===== src/rtl/mux_tree_cfg_bank_if.sv =====
// Bus interface for mux_tree_cfg_bank: configuration chain, commit handshake,
// status flags and the shared datapath. Clock and reset stay outside.
interface mux_tree_cfg_bank_if #(
  parameter int NUM_IN  = 18,
  parameter int NUM_OUT = 1
);
  logic               ccff_head;
  logic               shift_en;
  logic               commit;
  logic [NUM_IN-1:0]  in;
  logic [NUM_OUT-1:0] out;
  logic               ccff_tail;
  logic               cfg_loaded;
  logic               cfg_err;

  modport master (
    output ccff_head, shift_en, commit, in,
    input  out, ccff_tail, cfg_loaded, cfg_err
  );

  modport slave (
    input  ccff_head, shift_en, commit, in,
    output out, ccff_tail, cfg_loaded, cfg_err
  );
endinterface


===== src/rtl/mux_tree_cfg_bank.sv =====
// mux_tree_cfg_bank: NUM_OUT binary mux trees over a shared NUM_IN-wide bus.
// Select bits arrive serially through a shadow chain (ccff_head -> ccff_tail)
// and only reach the trees on a validated commit. Unused leaves are tied to 1.
// Optional feature macro: MUX_TREE_CFG_OUT_REG_EN registers `out` (resets to ones).
module mux_tree_cfg_bank #(
  parameter int NUM_IN  = 18,
  parameter int NUM_OUT = 1
) (
  input  logic                prog_clk,
  input  logic                prog_reset,
  mux_tree_cfg_bank_if.slave  bus
);

  localparam int SEL_W     = $clog2(NUM_IN + 1);
  localparam int CHAIN_LEN = NUM_OUT * SEL_W;
  localparam int CNT_W     = $clog2(CHAIN_LEN + 2);
  localparam int LEAVES    = 2 ** SEL_W;
  localparam int PAD_W     = LEAVES - NUM_IN;

  localparam logic [CNT_W-1:0] CNT_FULL = CNT_W'(CHAIN_LEN);
  localparam logic [CNT_W-1:0] CNT_OVER = CNT_W'(CHAIN_LEN + 1);

  logic [CHAIN_LEN-1:0] r_shadow;
  logic [CHAIN_LEN-1:0] r_active;
  logic [CNT_W-1:0]     r_cnt;
  logic                 r_cfg_err;

  logic                 w_loaded;
  logic                 w_accept;
  logic                 w_reject;
  logic [LEAVES-1:0]    w_leaves;
  logic [NUM_OUT-1:0]   w_out;

  // Walk the tree level by level. At level j+1 a select of 1 keeps the
  // lower-index branch of each pair, so the chosen leaf is ~code.
  function automatic logic f_tree(input logic [LEAVES-1:0] leaves,
                                  input logic [SEL_W-1:0]  sel);
    logic [LEAVES-1:0] lvl;
    lvl = leaves;
    for (int j = 0; j < SEL_W; j++) begin
      for (int k = 0; k < (LEAVES >> (j + 1)); k++) begin
        lvl[k] = sel[j] ? lvl[2*k] : lvl[2*k+1];
      end
    end
    return lvl[0];
  endfunction

  assign w_loaded = (r_cnt == CNT_FULL);
  assign w_accept = bus.commit && w_loaded && !bus.shift_en;
  assign w_reject = bus.commit && !w_accept;
  assign w_leaves = {{PAD_W{1'b1}}, bus.in};

  // Shadow chain: shift in ccff_head at the LSB, first bit ends up at the MSB.
  always_ff @(posedge prog_clk) begin
    if (prog_reset) begin
      r_shadow <= '0;
    end else if (bus.shift_en) begin
      r_shadow <= {r_shadow[CHAIN_LEN-2:0], bus.ccff_head};
    end else begin
      r_shadow <= r_shadow;
    end
  end

  // Active selects: copied from the shadow only on an accepted commit.
  always_ff @(posedge prog_clk) begin
    if (prog_reset) begin
      r_active <= '0;
    end else if (w_accept) begin
      r_active <= r_shadow;
    end else begin
      r_active <= r_active;
    end
  end

  // Bit counter: counts shifts, saturates one past full to flag an over-shift.
  always_ff @(posedge prog_clk) begin
    if (prog_reset) begin
      r_cnt <= '0;
    end else if (w_accept) begin
      r_cnt <= '0;
    end else if (bus.shift_en && (r_cnt != CNT_OVER)) begin
      r_cnt <= r_cnt + CNT_W'(1);
    end else begin
      r_cnt <= r_cnt;
    end
  end

  // Sticky protocol error: any commit that is not accepted sets it.
  always_ff @(posedge prog_clk) begin
    if (prog_reset) begin
      r_cfg_err <= 1'b0;
    end else if (w_reject) begin
      r_cfg_err <= 1'b1;
    end else begin
      r_cfg_err <= r_cfg_err;
    end
  end

  // Datapath: one tree per output, each driven by its own slice of the selects.
  always_comb begin
    w_out = '1;
    for (int m = 0; m < NUM_OUT; m++) begin
      w_out[m] = f_tree(w_leaves, r_active[m*SEL_W +: SEL_W]);
    end
  end

`ifdef MUX_TREE_CFG_OUT_REG_EN
  logic [NUM_OUT-1:0] r_out;

  // Optional output register: one cycle of latency for both in and commits.
  always_ff @(posedge prog_clk) begin
    if (prog_reset) begin
      r_out <= '1;
    end else begin
      r_out <= w_out;
    end
  end

  assign bus.out = r_out;
`else
  assign bus.out = w_out;
`endif

  assign bus.ccff_tail  = r_shadow[CHAIN_LEN-1];
  assign bus.cfg_loaded = w_loaded;
  assign bus.cfg_err    = r_cfg_err;

endmodule


===== src/flat_wrapper.sv =====
// flat-port wrapper written by rule: the top's interface ports become plain ports
module mux_tree_cfg_bank_flat 
#(
  parameter int NUM_IN  = 18,
  parameter int NUM_OUT = 1
)
  (prog_clk, prog_reset, bus_ccff_head, bus_shift_en, bus_commit, bus_in, bus_out, bus_ccff_tail, bus_cfg_loaded, bus_cfg_err);
  mux_tree_cfg_bank_if #(.NUM_IN(NUM_IN), .NUM_OUT(NUM_OUT)) bus_i ();
  input  logic prog_clk;
  input  logic prog_reset;
  input wire logic [$bits(bus_i.ccff_head)-1:0] bus_ccff_head;
  input wire logic [$bits(bus_i.shift_en)-1:0] bus_shift_en;
  input wire logic [$bits(bus_i.commit)-1:0] bus_commit;
  input wire logic [$bits(bus_i.in)-1:0] bus_in;
  output wire logic [$bits(bus_i.out)-1:0] bus_out;
  output wire logic [$bits(bus_i.ccff_tail)-1:0] bus_ccff_tail;
  output wire logic [$bits(bus_i.cfg_loaded)-1:0] bus_cfg_loaded;
  output wire logic [$bits(bus_i.cfg_err)-1:0] bus_cfg_err;
  assign bus_i.ccff_head = bus_ccff_head;
  assign bus_i.shift_en = bus_shift_en;
  assign bus_i.commit = bus_commit;
  assign bus_i.in = bus_in;
  assign bus_out = bus_i.out;
  assign bus_ccff_tail = bus_i.ccff_tail;
  assign bus_cfg_loaded = bus_i.cfg_loaded;
  assign bus_cfg_err = bus_i.cfg_err;
  mux_tree_cfg_bank #(.NUM_IN(NUM_IN), .NUM_OUT(NUM_OUT)) u_core (.prog_clk(prog_clk), .prog_reset(prog_reset), .bus(bus_i));
endmodule

===== config.mk =====
export PLATFORM = asap7
export DESIGN_NAME = mux_tree_cfg_bank_flat
export DESIGN_NICKNAME = d
export VERILOG_FILES = /design/src/rtl/mux_tree_cfg_bank_if.sv /design/src/rtl/mux_tree_cfg_bank.sv /design/src/flat_wrapper.sv
export SDC_FILE = /design/constraint.sdc
export NUM_CORES = 1
export LEC_CHECK = 0
export BUFFER_PORTS_ARGS = -buffer_cell BUFx2_ASAP7_75t_R
export CORE_UTILIZATION = 46
export CORNER = TC
export DETAILED_ROUTE_END_ITERATION = 10
export PLACE_DENSITY_LB_ADDON = 0.15
export SLEW_MARGIN = 30
export SYNTH_ARGS = -nofsm -noshare
export SYNTH_HDL_FRONTEND = slang
export SYNTH_SLANG_ARGS = --single-unit

===== constraint.sdc =====
# times in ps, capacitances in fF
create_clock -name prog_clk -period 225 [get_ports prog_clk]
set_input_delay 11.25 -clock prog_clk [delete_from_list [all_inputs] [get_ports prog_clk]]
set_output_delay 11.25 -clock prog_clk [all_outputs]
set_load 3 [all_outputs]

==> metrics.txt, run 1 <==
length in cells of the worst reg-to-reg path=4; vias in the first global route=between 900 and 1000; Worst setup EP type=output pin; drc violations=0; effective utilization at floorplan=approximately half; leakage=14.34 nW; Reg2Reg Setup Slack=around 13 ps; Worst Max-Slew Pin Slew=roughly 90 ps; Root Driver=BUFx2; worst hold path cell count=3; Layout area overhead=31.97%; # IOs=27; Chip Height=7.066 um; post-synthesis instance total=around 100; H-Tree Depth=1; total gr overflow=0; Buf/Inv on CP=2; NumNets Final=162; Final Hold Fails=0; HP Start=bus_commit; fin crit share=129.6%; Synth area leader=DFFHQNx1; min cycle time layout=291.7 ps; clock latency at the later pin of the worst-skew pair=~42 ps; Slew Viols, Final=0; Routed WL=225 um; CORE AREA=about 24 um^2; Netlist cell types=19; Crit path max-delay family=flip-flops; Placer Congestion=around 0.47; CTS tree=built; Critical Path AT=between 200 and 300 ps; # diodes=0; share of layout cells above drive strength 1=between 40% and 50%; Most used DFF post-synth=DFFHQNx1; Max-slew headroom=just over 70%; WS Path Type=register to output pin; Max Cap Viol=0; cts bufs inserted=3; flops & latches, synth=14; Total GRT Usage=5.900%; setup_tns=-66.67 ps; leading cell types by total area after synthesis=DFFHQNx1 35%, OA211x2 16%, NAND2x1 12%; Max Fclk=3429 MHz; I/O Buffers=26; Crit-path slowest cell=DFFHQNx1; Worst Skew=3.138 ps; Routed Antenna Nets=0; number of synthesis warnings=1; routed wl M4=~20 um; DIE WIDTH=around 7.1 um; RSZ-0062 raised after global routing=yes; die area=approximately 50 um^2; vias=around 980; worst hold slack=just under 6 ps; worst min path class=input pin to register; design area=roughly 16 um^2; reg2reg end=u_core.r_active[3]; crit start category=register; first-pass GRT wire length=approximately 400 um; FF-to-FF Start=u_core.r_cnt[1]; clk sinks=14; row count=18; Routed wire per std cell=roughly 1.3 um; Crit path largest cell delay=between 60 and 70 ps; Post-Syn Nets=between 100 and 150; placed cells=around 170; largest net degree at the start of global routing=15; Avg Cell Area, Syn=between 0.1 and 0.15 um^2; initial drt markers=11; peak supply drop=about 3500 uV; wire length on M2=around 94 um; CP max FO=5; final setup margin=-66.67 ps; Critical Path RT=between 200 and 250 ps; status=finished with violations; First-pass DRT Iterations=3; final non-filler cell total=~170; hold path endpoint=u_core.bus.cfg_err; Routed M3 length=roughly 100 um; Clock Path Buffers=2; post-synth top area share=about a third; DP Area=around 15 um^2; async set-reset flop share out of synthesis=0%; drt via density=approximately 5.6; worst-path cell chain=BUFx6f > NAND2x1 > OA211x2 > OR4x1 > NAND2x1 > OA31x2 > BUFx6f; clock-pin slew on the worst setup and hold paths=approximately 25 ps; pwr/cell area=about 9100 mW/mm^2; failing checks=setup timing; Mapped Area=11.81 um^2; HPWL Detailed=173.2 um; top-count cell post-synth=INVx1; setup violators final=1; synth cell count leaders=18 x INVx1, 16 x NAND2x1, 16 x OA211x2; sequential area share after synthesis=between 30% and 40%
==> metal layers <==
metal  vias up  share of wire [%]  track usage [%]
M7           -                  0                0
M6           0                  0                0
M5           0                4.0            2.218
M4          15                8.9            1.920
M3          59                 44            10.65
M2         483                 42            14.21
M1         419                  -                -
==> what timing repair did <==
action	4_1_cts	5_1_grt
cloned	1	0
hold buffers	1	0
hold endpoints to repair	1	0
endpoints found under the setup margin	1	1
setup buffers	1	0
resized for setup	2	0
pin swaps	2	0
==> layout make-up <==
class                   count  area, um^2
clock buffers               3      0.2187
multi-input cells          64       6.401
flip-flops and latches     14       4.082
fillers                   159       8.821
well taps                  36       1.050
repair buffers             38       3.047
inverters                  18      0.7873
==> layout by cell type, fill, tap and decap left out, drive strengths merged <==
cell	count
AND2	6
AND3	2
AND4	1
AND5	1
AO21	7
BUF	41
DFFHQN	14
INV	18
NAND2	16
OA21	1
OA211	16
OA31	1
OAI21	2
OR2	1
OR3	5
OR4	4
OR5	1
==> per-stage QoR <==
stage,power (mW),util [%],worst slack (ps)
6_report,0.1414,63.86,-66.67
5_1_grt,0.1452,63.86,-75.43
4_1_cts,0.1419,63.86,-66.98
3_5_place_dp,0.1080,61.71,-19.53
3_3_place_gp,0.1076,61.71,-17.19
2_1_floorplan,0.09898,-,-7.440
==> how the worst max path moves through the flow <==
stage	cells after the start	endpoint	slack, ps	start
after floorplan	6	bus_out	-7	u_core.r_active[0]
final	7	bus_out	-67	u_core.r_active[0]
after detailed placement	7	bus_out	-20	u_core.r_active[0]
after global placement	7	bus_out	-17	u_core.r_active[0]
after global routing	7	bus_out	-75	u_core.r_active[0]
after CTS	7	bus_out	-67	u_core.r_active[0]
==> registers in the layout (all words and copies together), names as in the netlist <==
register and cells:
u_core.bus.cfg_err 1, u_core.r_active 5, u_core.r_cnt 3, u_core.r_shadow 5
==> worst register-to-register path: stages (launching register included) <==
cell and delay [ps]:
DFFHQNx1 59, NAND2x1 16, OR4x1 72, NAND2x1 23
OA211x2 29
==> cells by family (layout without fill, tap and decap cells) <==
logic type,count (synthesis),in the layout,synth area share (%)
buffers and inverters,24,59,11.23
AO/OA/AOI/OAI,27,27,25.68
flip-flops,14,14,34.57
AND/OR/NAND/NOR,37,37,28.52
==> power breakdown <==
| part | leakage [nW] | internal [mW] | switching, mW |
|---|---|---|---|
| Combinational | 11.0 | 0.0156 | 0.0117 |
| Sequential | 3.12 | 0.0763 | 0.00176 |
| Clock | 0.205 | 0.0138 | 0.0222 |
| Total | 14.3 | 0.106 | 0.0357 |
Power figures use the tool's default switching activity.
==> inputs of run 2 (changes only) <==
CORE_UTILIZATION = 55   (was 46)
SLEW_MARGIN = unset   (was 30)
clock period = 380 ps   (was 225 ps; I/O delays follow)
==> metrics.txt, run 2 (synthesized netlist as in run 1, its figures left out) <==
status=completed; Max Fclk=2965 MHz; Reg2Reg Setup Slack=142 ps; Routed M3 length=~98 um; # IOs=27; FF-to-FF Start=u_core.r_cnt[1]; Crit path max-delay family=flip-flops; drt via density=between 5 and 6; Routed wire per std cell=1.316 um; Placer Congestion=0.4748; drc violations=0; effective utilization at floorplan=roughly three fifths; share of layout cells above drive strength 1=43.65%; setup_tns=0 ps; # diodes=0; CTS tree=built; crit start category=register; most common cell after layout, fill and taps aside=BUFx2; clk sinks=14; largest net degree at the start of global routing=16; setup violators final=0; CORE AREA=~20 um^2; Placement Setup Slack=approximately 95 ps; cts bufs inserted=3; placed cells=roughly 150; H-Tree Depth=1; vias in the first global route=around 950; Buf/Inv on CP=2; row count=16; Worst Skew=approximately 2.6 ps; Final Hold Fails=0; Crit path largest cell delay=102 ps; Crit-path slowest cell=DFFHQNx1; wire length on M2=roughly 75 um; first-pass GRT wire length=about 370 um; Pwr Total=a little under 0.09 mW; HP Start=bus_ccff_head; Root Driver=BUFx2; vias=918; Routed WL=~210 um; final non-filler cell total=roughly 160; Max-slew headroom=about 65%; Critical Path RT=roughly 360 ps; Critical Path AT=~320 ps; Routed Antenna Nets=0; Worst setup EP type=output pin; leakage=about 12 nW; Slew Viols, Final=0; worst-path cell chain=INVx1 > AO21x1 > OR3x1 > AND5x1 > OA31x2 > BUFx2; RSZ-0062 raised after global routing=no; WS Path Type=register to output pin; WP depth=6; hold buffer count at CTS=0; commonest non-fill, non-tap cells in the layout=29 x BUFx2, 18 x INVx1, 16 x NAND2x1, 16 x OA211x2, 14 x DFFHQNx1; Layout area overhead=22.22%; Worst Max-Slew Pin Slew=roughly 110 ps; Max Cap Viol=0; min cycle time layout=~340 ps; hold path endpoint=u_core.r_shadow[0]; NumNets Final=150; worst min path class=input pin to register; HPWL Detailed=162.7 um; First-pass DRT Iterations=4; reg2reg end=u_core.r_active[0]; fin crit share=approximately 89%; Fillers=~120; clock latency at the later pin of the worst-skew pair=approximately 43 ps; initial drt markers=32; Setup Buffers After CTS=0; routed wl M4=19 um; length in cells of the worst reg-to-reg path=4; Resized cells post-CTS=0; Chip Height=around 6.6 um; die area=44.00 um^2; clock-pin slew on the worst setup and hold paths=between 20 and 30 ps; CP max FO=15; Total GRT Usage=between 6 and 7%; DIE WIDTH=between 6 and 7 um; Clock Path Buffers=2; peak supply drop=2721 uV; final setup margin=around 43 ps; Largest regs=u_core.r_active (5), u_core.r_shadow (5), u_core.r_cnt (3); worst hold path cell count=2; pwr/cell area=approximately 6100 mW/mm^2; I/O Buffers=26; total gr overflow=0; final design utilization=72.79%
## run 2: cell types whose count changed in the layout (fill, tap and decap cells not counted)
cell,change
BUFx4f,+1
BUFx6f,-2
BUFx3,-9
BUFx2,-1
## run 2: metal layers
layer	vias up	share of wire, %	global-route usage, %
M2	453	36	13.03
M5	0	6.7	3.213
M6	0	0	0
M7	-	0	0
M3	51	47	12.57
M1	396	-	-
M4	18	9.1	3.431
## run 2: cell type report
type	count	area, um^2	area share (%)
inverter	18	0.7873	5.455
timing repair buffer	26	1.895	13.13
tap	32	0.9331	6.465
multi-input combinational	64	6.401	44.34
clock buffer	4	0.3353	2.323
sequential	14	4.082	28.28
## run 2: worst max path at each step
stage	from	to	slack (ps)
6_report	u_core.r_active[0]	bus_out	43
5_1_grt	u_core.r_active[0]	bus_out	30
4_1_cts	u_core.r_active[0]	bus_out	43
3_5_place_dp	u_core.r_active[0]	bus_out	95
3_3_place_gp	u_core.r_active[0]	bus_out	97
2_1_floorplan	u_core.r_active[0]	bus_out	140
## run 2: metrics by stage
step           hold slack [ps]  instance area, um^2
2_1_floorplan            38.14                11.81
3_3_place_gp             54.73                14.10
3_5_place_dp             55.19                14.10
4_1_cts                  4.684                14.43
5_1_grt                  3.727                14.43
6_report                 4.648                14.43
## run 2: power by group
part / switching (mW) / internal [mW]
clock: 0.0144 / 0.0129
combinational: 0.00592 / 0.00851
sequential: 0.00182 / 0.0451
total: 0.0222 / 0.0666
==> inputs of run 3 (changes only) <==
BUFFER_PORTS_ARGS = -buffer_cell BUFx3_ASAP7_75t_R   (was -buffer_cell BUFx2_ASAP7_75t_R)
==> metrics.txt, run 3 (synthesized netlist as in run 1, its figures left out) <==
Slew Viols, Final=0; worst hold path cell count=2; Routed WL=around 220 um; Fillers=~120; First-pass DRT Iterations=2; FF-to-FF Start=u_core.r_cnt[1]; Pwr Total=between 0.08 and 0.09 mW; I/O Buffers=26; final non-filler cell total=approximately 160; Root Driver=BUFx2; Critical Path RT=around 360 ps; Final Hold Fails=0; largest net degree at the start of global routing=16; min cycle time layout=around 340 ps; share of layout cells above drive strength 1=between 40 and 50%; Largest regs=u_core.r_active (5), u_core.r_shadow (5), u_core.r_cnt (3); HPWL Detailed=roughly 170 um; routed wl M4=~21 um; final setup margin=43.51 ps; vias=roughly 940; first-pass GRT wire length=roughly 370 um; length in cells of the worst reg-to-reg path=4; Max-slew headroom=65.14%; CORE AREA=between 15 and 20 um^2; placed cells=between 150 and 200; fin crit share=between 80% and 90%; die area=44.00 um^2; CTS tree=built; setup_tns=0 ps; DIE WIDTH=6.633 um; # diodes=0; Clock Path Buffers=2; drc violations=0; design area=about 15 um^2; Critical Path AT=between 300 and 400 ps; peak supply drop=3690 uV; row count=16; Routed wire per std cell=between 1 and 1.5 um; Worst Skew=2.582 ps; clock-pin slew on the worst setup and hold paths=around 25 ps; vias in the first global route=940; WS Path Type=register to output pin; Chip Height=roughly 6.6 um; clock latency at the later pin of the worst-skew pair=roughly 42 ps; Max Cap Viol=0; H-Tree Depth=1; Multi-input gate area=around 6.4 um^2; initial drt markers=9; effective utilization at floorplan=59.56%; Routed M3 length=approximately 100 um; worst min path class=input pin to register; RSZ-0062 raised after global routing=no; CP max FO=15; cts bufs inserted=3; wire length on M2=approximately 79 um; clk sinks=14; Placement Setup Slack=93.45 ps; Worst setup EP type=output pin; DP Area=~14 um^2; Total GRT Usage=~6.7%; Max Fclk=roughly 3000 MHz; hold buffer count at CTS=0; Layout area overhead=25.43%; total gr overflow=0; register area=just over 4 um^2; drt via density=approximately 5.9; commonest non-fill, non-tap cells in the layout=26 x BUFx3, 18 x INVx1, 16 x NAND2x1, 16 x OA211x2, 14 x DFFHQNx1; Setup Buffers After CTS=0; pwr/cell area=a little over 6000 mW/mm^2; Reg2Reg Setup Slack=between 100 and 150 ps; HP Start=bus_ccff_head; most common cell after layout, fill and taps aside=BUFx3; crit start category=register; hold path endpoint=u_core.r_shadow[0]; Routed Antenna Nets=0; # IOs=27; NumNets Final=150; Worst Max-Slew Pin Slew=111.6 ps; reg2reg end=u_core.r_active[0]; status=completed; Placer Congestion=~0.5; setup violators final=0; Resized cells post-CTS=0; leakage=between 10 and 15 nW
run 3: critical path: stages, from the launching register on:
cell and delay [ps]:
DFFHQNx1 102, INVx1 39, AO21x1 33, OR3x1 29
AND5x1 26, OA31x2 24, BUFx3 21
run 3: worst max-delay path by stage:
stage	from	endpoint	slack [ps]	depth (start not counted)
after floorplan	u_core.r_active[0]	bus_out	140	6
after global placement	u_core.r_active[0]	bus_out	100	6
after detailed placement	u_core.r_active[0]	bus_out	93	6
after CTS	u_core.r_active[0]	bus_out	43	6
after global routing	u_core.r_active[0]	bus_out	32	6
final	u_core.r_active[0]	bus_out	44	6
run 3: cell type report:
cell class	instances	share of cell area, %
Multi-Input combinational cell	64	43.21
Timing Repair Buffer	26	15.35
Clock buffer	4	2.264
Sequential cell	14	27.56
Tap cell	32	6.299
Inverter	18	5.315
run 3: stage by stage:
step                hold slack [ps]  utilization (%)
finish                        4.128            74.71
global route                  1.743            74.71
detailed placement            53.46            73.01
global placement              53.49            73.01
CTS                           3.467            74.71
floorplan                     38.14                -
run 3: power breakdown:
group	internal, mW	total [mW]	leakage, nW	switching, mW
clock	0.0129	0.0268	0.341	0.0139
sequential	0.0452	0.0470	3.12	0.00184
combinational	0.0100	0.0160	9.33	0.00602
total	0.0681	0.0899	12.8	0.0218
run 3: routing by layer:
layer  GRT usage (%)  part of all wire [%]  vias to the layer above
M2             14.31                    36                      460
M3             12.65                    47                       61
M5             2.309                   5.1                        0
M1                 -                     -                      396
M6                 0                     0                        0
M4             3.431                   9.7                       20
M7                 0                     0                        -
